--- config.mk ---
export PLATFORM = asap7
export DESIGN_NAME = stream_fifo
export DESIGN_NICKNAME = d
export VERILOG_FILES = /design/src/rtl/stream_fifo.sv
export SDC_FILE = /design/constraint.sdc
export NUM_CORES = 1
export LEC_CHECK = 0
export ABC_CLOCK_PERIOD_IN_PS = 470
export BUFFER_PORTS_ARGS = -buffer_cell BUFx2_ASAP7_75t_R
export CORE_MARGIN = 1
export CORE_UTILIZATION = 40
export CORNER = TC
export DETAILED_ROUTE_END_ITERATION = 7
export HOLD_SLACK_MARGIN = 2.0
export PLACE_DENSITY = 0.62
export SYNTH_ARGS = -nofsm -noshare
export SYNTH_HDL_FRONTEND = slang
export SYNTH_SLANG_ARGS = --single-unit
--- constraint.sdc ---
# times in ps, capacitances in fF
create_clock -name clk -period 470 [get_ports clk]
set_input_delay 23.5 -clock clk [delete_from_list [all_inputs] [get_ports clk]]
set_output_delay 23.5 -clock clk [all_outputs]
set_load 2 [all_outputs]
--- src/rtl/stream_fifo.sv ---
// Single-clock first-word-fall-through stream FIFO with occupancy count,
// almost-full/almost-empty flags and a clearable high-water mark.
module stream_fifo #(
    parameter int WIDTH = 32,
    parameter int DEPTH = 16,
    parameter int CNT_W = $clog2(DEPTH) + 1
) (
    input  logic             clk,
    input  logic             rstn,
    input  logic             flush,
    input  logic             s_valid,
    output logic             s_ready,
    input  logic [WIDTH-1:0] s_data,
    output logic             m_valid,
    input  logic             m_ready,
    output logic [WIDTH-1:0] m_data,
    input  logic [CNT_W-1:0] af_thresh,
    input  logic [CNT_W-1:0] ae_thresh,
    output logic [CNT_W-1:0] count,
    output logic             a_full,
    output logic             a_empty,
    input  logic             wm_clear,
    output logic [CNT_W-1:0] watermark
);
    localparam int               AW       = $clog2(DEPTH);
    localparam logic [CNT_W-1:0] FULL_CNT = CNT_W'(DEPTH);
    localparam logic [CNT_W-1:0] CNT_ONE  = CNT_W'(1);
    localparam logic [AW-1:0]    PTR_ONE  = AW'(1);

    logic [WIDTH-1:0] mem_q [DEPTH];
    logic [AW-1:0]    wr_ptr_q, wr_ptr_d;
    logic [AW-1:0]    rd_ptr_q, rd_ptr_d;
    logic [CNT_W-1:0] count_q, count_d;
    logic [CNT_W-1:0] wm_q, wm_d;
    logic             push, pop;

    // Ready depends only on the registered count: a full FIFO never accepts,
    // even when a pop happens in the same cycle.
    assign s_ready = (count_q < FULL_CNT);
    assign m_valid = (count_q != '0);
    assign push    = s_valid & s_ready;
    assign pop     = m_valid & m_ready;

    assign m_data    = mem_q[rd_ptr_q];
    assign count     = count_q;
    assign watermark = wm_q;
    assign a_full    = (count_q >= af_thresh);
    assign a_empty   = (count_q <= ae_thresh);

    always_comb begin
        wr_ptr_d = wr_ptr_q;
        rd_ptr_d = rd_ptr_q;
        count_d  = count_q;
        if (flush) begin
            wr_ptr_d = '0;
            rd_ptr_d = '0;
            count_d  = '0;
        end else begin
            if (push) wr_ptr_d = wr_ptr_q + PTR_ONE;
            if (pop)  rd_ptr_d = rd_ptr_q + PTR_ONE;
            case ({push, pop})
                2'b10:   count_d = count_q + CNT_ONE;
                2'b01:   count_d = count_q - CNT_ONE;
                default: count_d = count_q;
            endcase
        end
    end

    // High-water mark tracks the next count so a clear reloads the live level.
    always_comb begin
        wm_d = wm_q;
        if (wm_clear) begin
            wm_d = count_d;
        end else if (count_d > wm_q) begin
            wm_d = count_d;
        end
    end

    always_ff @(posedge clk or negedge rstn) begin
        if (!rstn) begin
            wr_ptr_q <= '0;
            rd_ptr_q <= '0;
            count_q  <= '0;
            wm_q     <= '0;
        end else begin
            wr_ptr_q <= wr_ptr_d;
            rd_ptr_q <= rd_ptr_d;
            count_q  <= count_d;
            wm_q     <= wm_d;
        end
    end

    always_ff @(posedge clk) begin
        if (push && !flush) begin
            mem_q[wr_ptr_q] <= s_data;
        end
    end

endmodule

==> out/results.txt, run 1 <==
Status: finished, violations left
Failing checks: setup timing
Via count: 25070
Synth warn: 1
Hpwl dp: 4.521 mm
Required time worst endpoint: 447 ps
M2 global-route usage: 22.60%
R2R Setup Slk: 9 ps
M4 wire length: 667 um
CTS tree: built
Global-route wire length before repair: 12.20 mm
FF-to-FF End: watermark[3]$_DFFE_PN0P_
Final Wtd Congestion: 0.5498
Vias in the first global route: 22250
Setup TNS: -0.07472 ps
CTS buffer count: 29
Reg2Reg Depth: 12
Core Area: 901.4 sq um
Worst relative slew slack: 37.36%
Distinct cells, synth: 42
First-pass DRT Iterations: 4
Hold path start: s_data[18]
Hold Path Class: primary input to flop
Hold Path End: mem_q[9][18]$_DFFE_PP_
Slowest stage cell on the critical path: DFFASRHQNx1
Starting DRC count in detailed routing: 508
CTS Root Cell: BUFx8
Register Area: 156.1 sq um
Avg Vias per Cell: 7.567
Setup-failing EPs final: 1
Mean Syn Cell Area: 0.1250 sq um
R2R Path Start: count[4]$_DFF_PN0_
Placed Cells: 3118
Worst slew pin tran: 200.4 ps
Io pins: 94
Row count: 111
Asr flop ratio synth: 3.396%
CP most frequent cell: AO21x1
Antenna-violating nets left: 0
Netlist Area Pre-Place: 363.3 sq um
Synthesized netlist cell count: 2906
Gr busiest metal: M2
Max frequency: 2127 MHz
Clk pin slew, worst setup/hold paths: 18 ps
Routed wl M3: 3.979 mm
Initial Util: 40.30%
Layout fillers: 4246
Setup Crit Path Kind: flop to output pin
Pins over their slew limit: 0
H-tree levels: 1
Total global-route track usage: 9.120%
Sinks on the clock net: 530
Ant. Diodes: 0
Critical path's largest stage delay: 76 ps
Wl on M2: 3.371 mm
Total grt overflow: 0
Final WL: 8.138 mm
Worst hold slack: 6.317 ps
Count of state elements after synthesis: 530
Top FF cell, synth: DFFHQNx1
M3 Resource Use GR: 19.21%
Crit path max fanout: 65
Drt drc: 0
Die W: 32.14 um
Largest net degree at the start of global routing: 131
Multi-input gate area: 179.6 sq um
Post-synthesis sequential area ratio: 42.97%
Clock Path Buffers: 3
Hold Fails Final Rpt: 0
Crit-path cells: BUFx3, BUFx16f, OA211x2, OA21x2, AO21x1, AO21x1, BUFx2
Die height: 32.14 um
VDD IR max: 0.005387 V
Min-Delay Path Depth: 4
Share of cells above drive strength 1: 24.58%
Maximum Capacitance Violations: 0
Arrival time at the worst endpoint: 447 ps
Total Nets Final: 3067
Die area: 1033 sq um
Final min period: 470.1 ps
Worst Setup End Kind: output pin
CP Launch Type: flop
M4 Track Usage GR: 1.336%
Worst skew pair latency: 104 ps
Port Buf Inserts: 93
Syn-to-layout area delta: 7.958%
Fin crit share: 100.0%
Routed len/inst: 2.456 um
Power per cell area: 11890 nW/um^2
P_leak: 368.4 nW
Core Util, Final: 43.51%
Max Clock Skew: 13.66 ps
Finished Layout Cells: 3313
Final Worst Setup Slack: -0.07472 ps
-- layer usage --
metal,part of all wire (%),up-vias
M2,41,13940
M4,8.2,120
M5,1.5,0
M6,0,0
M7,0,-
M1,-,9788
M3,49,1223
-- how the worst max path moves through the flow --
stage	depth (start not counted)	slack, ps	endpoint	startpoint
after detailed placement	11	17	watermark[2]$_DFFE_PN0P_	count[4]$_DFF_PN0_
after floorplan	13	-5	watermark[0]$_DFFE_PN0P_	count[4]$_DFF_PN0_
after global routing	7	-19	m_data[31]	rd_ptr_q[1]$_DFFE_PN0P_
after CTS	7	0.6	m_data[2]	rd_ptr_q[1]$_DFFE_PN0P_
final	7	-0.07	m_data[31]	rd_ptr_q[1]$_DFFE_PN0P_
after global placement	12	24	watermark[3]$_DFFE_PN0P_	count[4]$_DFF_PN0_
-- where the power goes --
| part | switching [mW] | total, mW | internal (mW) |
|---|---|---|---|
| clock | 0.459 | 0.945 | 0.486 |
| combinational | 0.855 | 1.82 | 0.964 |
| sequential | 0.170 | 1.90 | 1.73 |
-- cells in the mapped netlist (4+ instances only) --
| cell type | count | share of area, % |
|---|---|---|
| AND2x2 | 82 | 2.0 |
| AND3x1 | 47 | 1.1 |
| AND4x1 | 4 | 0.11 |
| AO211x2 | 4 | 0.26 |
| AO21x1 | 658 | 16 |
| AOI21x1 | 18 | 0.58 |
| BUFx2 | 247 | 5.0 |
| DFFASRHQNx1 | 18 | 1.9 |
| DFFHQNx1 | 512 | 41 |
| INVx1 | 200 | 2.4 |
| MAJx2 | 8 | 0.29 |
| NAND2x1 | 184 | 4.4 |
| NOR2x1 | 523 | 13 |
| NOR2x2 | 4 | 0.16 |
| OA211x2 | 173 | 5.6 |
| OA21x2 | 67 | 1.9 |
| OAI21x1 | 46 | 1.5 |
| OR2x2 | 21 | 0.51 |
| OR3x1 | 51 | 1.2 |
| XNOR2x2 | 5 | 0.22 |
-- cell usage in the layout, fill, tap and decap left out, types with 2 or more instances in the layout --
cell / synthesis / final
OR2x2: 21 / 21
BUFx24: 0 / 2
BUFx3: 2 / 47
NAND2x2: 2 / 2
DFFASRHQNx1: 18 / 18
OA221x2: 3 / 3
AND2x2: 82 / 82
TIEHIx1: 1 / 18
NOR2x2: 4 / 4
AND3x1: 47 / 47
BUFx10: 0 / 7
OA21x2: 67 / 67
INVx1: 200 / 196
AO21x1: 658 / 658
INVx2: 0 / 2
OA211x2: 173 / 173
MAJx2: 8 / 8
NOR2x1: 523 / 523
BUFx4f: 1 / 4
OA31x2: 2 / 2
AOI21x1: 18 / 18
AND4x1: 4 / 4
DFFHQNx1: 512 / 512
AO211x2: 4 / 4
NAND3x1: 2 / 2
OR3x1: 51 / 51
OR5x1: 2 / 2
BUFx6f: 3 / 32
OR4x1: 3 / 3
XNOR2x2: 5 / 5
OAI21x1: 46 / 46
NAND2x1: 184 / 184
INVx3: 0 / 3
BUFx2: 247 / 240
BUFx8: 0 / 3
FAx1: 2 / 2
BUFx16f: 0 / 27
-- what timing repair did --
| item | in CTS | in global routing |
|---|---|---|
| hold buffers | 139 | 0 |
| pin swaps | 0 | 6 |
| resized for setup | 1 | 2 |
| setup buffers | 3 | 3 |
| setup endpoints to repair | 32 | 29 |
| gates cloned | 0 | 1 |
| hold endpoints to repair | 548 | 0 |
-- critical path: cells and delay by family (launching register included) --
kind	cells	cell delay (ps)
buffers and inverters	3	89
DFF	1	76
AOI/OAI and AO/OA	4	144
-- state kept, by name (all words and copies together), names as in the netlist --
register and cells:
mem_q 512, count 5, watermark 5, rd_ptr_q 4
wr_ptr_q 4
-- metrics by stage --
stage	setup WS [ps]	total power, mW	cell area, sq um
2_1_floorplan	-5.184	3.426	364.2
3_3_place_gp	24.01	3.701	369.5
3_5_place_dp	17.16	3.718	369.5
4_1_cts	0.6481	4.675	391.6
5_1_grt	-19.45	4.809	392.2
6_report	-0.07472	4.665	392.2
-- logic make-up (layout without fill, tap and decap cells) --
kind of cell	Yosys count	in the layout	share of synthesized area [%]
fa+ha+maj	10	10	0.4013
simple gates	929	929	22.65
xor+xnor	5	5	0.2207
other cells	1	18	0.01204
buf+inv	454	566	7.593
compound gates	977	977	26.15
flops	530	530	42.97
-- final cells by class --
type | count | share of cell area, %
Clock inverter | 4 | 0.1450
Timing Repair Buffer | 317 | 6.951
Inverter | 200 | 2.256
Multi-Input combinational cell | 1921 | 45.78
Sequential cell | 530 | 39.80
Tap cell | 278 | 2.067
Tie cell | 18 | 0.2007
Clock buffer | 45 | 2.795
No activity file was read; power rests on OpenSTA's default activity.
==> run 2, diff against run 1 <==
--- a/config.mk
+++ b/config.mk
@@ -7,12 +7,14 @@
 export LEC_CHECK = 0
 export ABC_CLOCK_PERIOD_IN_PS = 470
 export BUFFER_PORTS_ARGS = -buffer_cell BUFx2_ASAP7_75t_R
+export CELL_PAD_IN_SITES_DETAIL_PLACEMENT = 0
+export CELL_PAD_IN_SITES_GLOBAL_PLACEMENT = 1
 export CORE_MARGIN = 1
 export CORE_UTILIZATION = 40
 export CORNER = TC
 export DETAILED_ROUTE_END_ITERATION = 7
 export HOLD_SLACK_MARGIN = 2.0
-export PLACE_DENSITY = 0.62
+export PLACE_DENSITY = 0.73
 export SYNTH_ARGS = -nofsm -noshare
 export SYNTH_HDL_FRONTEND = slang
 export SYNTH_SLANG_ARGS = --single-unit
==> out/results.txt, run 2 (synthesized netlist as in run 1, its figures left out) <==
Total global-route track usage: 9.402%
Tot Pwr: 4.807 mW
Final WL: 8.428 mm
Initial Util: 40.30%
Clock Path Buffers: 3
Drt drc: 0
Power per cell area: 12090 nW/um^2
Layout fillers: 4353
Kind of cell adding the most delay to the critical path: compound AO/OA/AOI/OAI gates
Slowest stage cell on the critical path: DFFASRHQNx1
Maximum Capacitance Violations: 0
Core Util, Final: 44.10%
Min-Delay Path Depth: 4
Required time worst endpoint: 447 ps
Total grt overflow: 0
Syn-to-layout area delta: 9.426%
Worst Setup End Kind: output pin
Die W: 32.14 um
Fin crit share: 99.82%
Wl on M2: 3.589 mm
Buf/Inv on CP: 3
Port Buf Inserts: 93
Row count: 111
First-pass DRT Iterations: 5
Io pins: 94
Starting DRC count in detailed routing: 513
Max Clock Skew: 14.71 ps
Critical Path Stages: 9
Commonest non-fill, non-tap cells in the layout: AO21x1, NOR2x1, DFFHQNx1
Most common cell after layout, fill and taps aside: AO21x1
Worst skew pair latency: 106 ps
Hold Path Class: primary input to flop
Worst relative slew slack: 32.77%
Sinks on the clock net: 530
Hpwl dp: 4.781 mm
Placed Cells: 3122
Setup Crit Path Kind: flop to output pin
Max reg flops: 512
H-tree levels: 1
Reg2Reg Depth: 10
Total Nets Final: 3084
Antenna-violating nets left: 0
Final min period: 469.1 ps
RSZ-0062 raised after global routing: yes
CTS tree: built
Largest net degree at the start of global routing: 93
Die height: 32.14 um
P_leak: 380.0 nW
Routed len/inst: 2.526 um
Final Wtd Congestion: 0.5494
Pins over their slew limit: 0
Share of cells above drive strength 1: 25.18%
Clk pin slew, worst setup/hold paths: 17 ps
Global-route wire length before repair: 12.49 mm
Status: finished clean
Crit path max fanout: 77
CTS Root Cell: BUFx8
Avg Vias per Cell: 7.589
CP Launch Type: flop
Most flops, register: mem_q
M4 wire length: 637 um
VDD IR max: 0.004274 V
Ant. Diodes: 0
CTS buffer count: 30
Routed wl M3: 4.085 mm
Worst slew pin tran: 215.1 ps
Finished Layout Cells: 3336
Setup-failing EPs final: 0
Core Area: 901.4 sq um
Vias in the first global route: 22460
Crit-path cells: BUFx6f, BUFx10, AND2x2, AO21x1, OA21x2, OAI21x1, OA21x2, AO21x1, BUFx2
Max frequency: 2132 MHz
Die area: 1033 sq um
Critical path's largest stage delay: 61 ps
Hold Fails Final Rpt: 0
Arrival time at the worst endpoint: 446 ps
Via count: 25320
run 2: final timing paths:
kind / startpoint / endpoint / slack (ps)
setup / recovery: rd_ptr_q[0]$_DFFE_PN0P_ / m_data[23] / 0.9
hold / removal: s_data[11] / mem_q[14][11]$_DFFE_PP_ / 8
setup reg to reg: count[4]$_DFF_PN0_ / watermark[3]$_DFFE_PN0P_ / 7
hold reg to reg: mem_q[2][24]$_DFFE_PP_ / mem_q[2][24]$_DFFE_PP_ / 67
max in group asynchronous: rstn / count[0]$_DFF_PN0_ / 417
min in group asynchronous: rstn / wr_ptr_q[3]$_DFFE_PN0P_ / 19
run 2: timing repair:
| item | in CTS | in global routing |
|---|---|---|
| setup buffers | 3 | 6 |
| gates cloned | 1 | 3 |
| hold endpoints to repair | 548 | 0 |
| pin swaps | 4 | 10 |
| setup endpoints to repair | 25 | 27 |
| hold buffers | 145 | 0 |
| resized for setup | 12 | 13 |
run 2: power breakdown:
part | switching [mW] | internal (mW) | leakage [nW]
logic | 0.867 | 0.982 | 246
clock network | 0.487 | 0.573 | 20.5
registers | 0.170 | 1.73 | 114
total | 1.52 | 3.28 | 380
run 2: cell type report:
type | instances | area [sq um] | share of cell area [%]
Tap cell | 278 | 8.106 | 2.039
Inverter | 200 | 8.879 | 2.233
Tie cell | 18 | 0.7873 | 0.1980
Clock inverter | 7 | 0.9477 | 0.2384
Timing Repair Buffer | 333 | 30.21 | 7.599
Multi-Input combinational cell | 1921 | 179.8 | 45.23
Sequential cell | 530 | 156.1 | 39.27
Clock buffer | 49 | 12.70 | 3.194
run 2: per-layer routing:
metal,vias up,global-route usage (%),share of wire [%]
M5,0,0.9516,1.4
M2,14170,23.83,43
M3,1212,19.40,48
M6,0,0,0
M4,110,1.347,7.6
M7,-,0,0
M1,9828,-,-
run 2: per-stage QoR:
stage | hold WS (ps) | instance area (sq um) | TNS, ps | setup WS [ps]
after floorplan | 2.337 | 364.2 | -20.73 | -5.184
final | 8.072 | 397.6 | 0 | 0.8611
after CTS | 3.651 | 395.7 | 0 | 4.605
after global routing | 4.479 | 397.6 | -20.85 | -4.237
after detailed placement | 38.43 | 370.2 | 0 | 14.95
after global placement | 37.76 | 370.2 | 0 | 24.01
run 2: tightest hold or removal path: stages:
cell,delay (ps)
BUFx2,18
BUFx2,19
BUFx2,32
AO21x1,29
==> run 3, diff against run 2 <==
--- a/config.mk
+++ b/config.mk
@@ -5,6 +5,7 @@
 export SDC_FILE = /design/constraint.sdc
 export NUM_CORES = 1
 export LEC_CHECK = 0
+export ABC_AREA = 1
 export ABC_CLOCK_PERIOD_IN_PS = 470
 export BUFFER_PORTS_ARGS = -buffer_cell BUFx2_ASAP7_75t_R
 export CELL_PAD_IN_SITES_DETAIL_PLACEMENT = 0
@@ -14,7 +15,7 @@
 export CORNER = TC
 export DETAILED_ROUTE_END_ITERATION = 7
 export HOLD_SLACK_MARGIN = 2.0
-export PLACE_DENSITY = 0.73
+export PLACE_DENSITY = 0.72
 export SYNTH_ARGS = -nofsm -noshare
 export SYNTH_HDL_FRONTEND = slang
 export SYNTH_SLANG_ARGS = --single-unit
==> out/results.txt, run 3 <==
Hold Path Class: primary input to flop
Synth warn: 1
Required time worst endpoint: 447 ps
Top routing layer used: M5
Main area contributors after synthesis: DFFHQNx1, OA21x2, AO21x1, NAND2x1, BUFx2
Die area: 986.1 sq um
Netlist Area Pre-Place: 345.8 sq um
FF-to-FF End: watermark[0]$_DFFE_PN0P_
Routed wl M3: 4.004 mm
CP most frequent cell: AO21x1
Crit-path cells: BUFx8, AO21x1, AO21x1, OA211x2, AO21x1, AO21x1, OAI21x1, BUFx2
CTS buffer count: 29
Row count: 108
Maximum Capacitance Violations: 0
Area leader, netlist: DFFHQNx1
CTS tree: built
Most common cell after layout, fill and taps aside: DFFHQNx1
Port Buf Inserts: 93
Slowest stage cell on the critical path: DFFASRHQNx1
Layout fillers: 4157
Starting DRC count in detailed routing: 544
Count of state elements after synthesis: 530
Via count: 24120
Setup-failing EPs final: 0
Power per cell area: 10860 nW/um^2
Core Area: 856.6 sq um
Post-route cell area: 373.9 sq um
Commonest non-fill, non-tap cells in the layout: DFFHQNx1, OA21x2, AO21x1
Distinct cells, synth: 35
Post-synthesis sequential area ratio: 45.15%
Kind of cell adding the most delay to the critical path: compound AO/OA/AOI/OAI gates
First-pass DRT Iterations: 4
P_leak: 379.4 nW
Final Wtd Congestion: 0.5404
Worst skew pair latency: 102 ps
Hpwl dp: 4.418 mm
Total global-route track usage: 9.568%
Most frequent cell after synthesis: DFFHQNx1
Die height: 31.40 um
Syn-to-layout area delta: 8.112%
Die W: 31.40 um
Avg Vias per Cell: 8.068
Io pins: 94
R2R Path Start: count[4]$_DFF_PN0_
M4 wire length: 583 um
Dpl cell area: 350.8 sq um
H-tree levels: 1
Buf/Inv on CP: 2
Clk pin slew, worst setup/hold paths: 18 ps
Max reg flops: 512
CP Launch Type: flop
Fin crit share: 96.76%
Worst relative slew slack: 33.33%
Antenna-violating nets left: 0
Total grt overflow: 0
Max Clock Skew: 11.97 ps
Most flops, register: mem_q
Final WL: 8.143 mm
Placed Cells: 2794
Critical Path Stages: 8
Post-synth top cells: DFFHQNx1, OA21x2, AO21x1, NAND2x1, BUFx2
RSZ-0062 raised after global routing: yes
Finished Layout Cells: 2989
Pins over their slew limit: 0
Critical path's largest stage delay: 67 ps
Worst slew pin tran: 213.3 ps
Ant. Diodes: 0
R2R Setup Slk: 21 ps
Sinks on the clock net: 530
Hold Fails Final Rpt: 0
Global-route wire length before repair: 12.17 mm
CTS Root Cell: BUFx8
Asr flop ratio synth: 3.396%
Reg2Reg Depth: 13
Crit path max fanout: 73
Post-synth top area share: 43.17%
Synthesized netlist cell count: 2585
Top FF cell, synth: DFFHQNx1
Routed len/inst: 2.724 um
Total Nets Final: 2751
Largest net degree at the start of global routing: 93
Clock Path Buffers: 3
Crit. Startpoint: rd_ptr_q[0]$_DFFE_PN0P_
VDD IR max: 0.003650 V
Status: finished clean
Final min period: 454.8 ps
Share of cells above drive strength 1: 35.50%
Drt drc: 0
Critical Path End: m_data[27]
Initial Util: 40.37%
Max frequency: 2199 MHz
Worst Setup End Kind: output pin
Wl on M2: 3.416 mm
Tot Pwr: 4.059 mW
Arrival time at the worst endpoint: 431 ps
Vias in the first global route: 21660
Mean Syn Cell Area: 0.1338 sq um
Setup Crit Path Kind: flop to output pin
[run 3: worst reg2reg max path, stage by stage, from the launching register on]
cell and delay (ps):
DFFASRHQNx1 74, AND2x4 34, INVx1 24, NAND2x2 18
FAx1 43, FAx1 72, INVx1 21, OAI21x1 28
NOR3x1 20, AOI21x1 20, INVx1 13, OAI21x1 31
AOI21x1 22, NOR2x2 13
[run 3: metal layers]
layer	up-vias	global-route usage, %
M1	9039	-
M2	13800	23.52
M3	1164	20.19
M4	118	1.290
M5	0	1.196
M6	0	0
M7	-	0
[run 3: cell families after synthesis]
kind of cell    count (synthesis)  share of synthesized area, %
flops                         530                         45.15
compound gates               1096                         31.27
buf+inv                       273                         5.683
simple gates                  680                         17.64
fa+ha+maj                       3                        0.1560
xor+xnor                        2                       0.09276
other cells                     1                       0.01265
[run 3: report_power, final]
| group | switching, mW | internal [mW] |
|---|---|---|
| Sequential | 0.117 | 1.63 |
| Combinational | 0.650 | 0.707 |
| Clock | 0.466 | 0.490 |
| Total | 1.23 | 2.83 |
[run 3: final cells by class]
class | instances | area, sq um | share of cell area (%)
Multi-Input combinational cell | 1781 | 170.0 | 45.47
Clock inverter | 4 | 0.3937 | 0.1053
Tap cell | 271 | 7.902 | 2.114
Inverter | 39 | 2.158 | 0.5772
Timing Repair Buffer | 302 | 25.49 | 6.817
Clock buffer | 44 | 11.02 | 2.948
Tie cell | 18 | 0.7873 | 0.2106
Sequential cell | 530 | 156.1 | 41.76
[run 3: how the worst min path moves through the flow]
| stage | startpoint | endpoint | slack, ps | cells after the start |
|---|---|---|---|---|
| final | s_data[3] | mem_q[1][3]$_DFFE_PP_ | 6 | 4 |
| after global routing | s_data[3] | mem_q[1][3]$_DFFE_PP_ | 3 | 4 |
| after CTS | s_data[3] | mem_q[1][3]$_DFFE_PP_ | 2 | 4 |
| after detailed placement | rstn | watermark[0]$_DFFE_PN0P_ | 37 | 1 |
| after global placement | rstn | watermark[1]$_DFFE_PN0P_ | 37 | 1 |
| after floorplan | rstn | count[0]$_DFF_PN0_ | 2 | 0 |
[run 3: through the flow]
stage          TNS [ps]  hold WS [ps]  setup WS, ps  util (%)
2_1_floorplan         0         2.337         7.892         -
3_3_place_gp          0         37.38         17.36     40.96
3_5_place_dp          0         37.34         11.84     40.96
4_1_cts          -1.121         2.204       -0.7353     43.55
5_1_grt          -8.209         2.755        -3.819     43.64
6_report              0         6.409         15.24     43.64
[run 3: timing repair]
item                       4_1_cts  5_1_grt
hold endpoints to repair       548        1
resized for setup                9       16
setup endpoints to repair       31       21
pin swaps                        0        5
hold buffers                   142        1
cloned                           0        0
setup buffers                    2        2
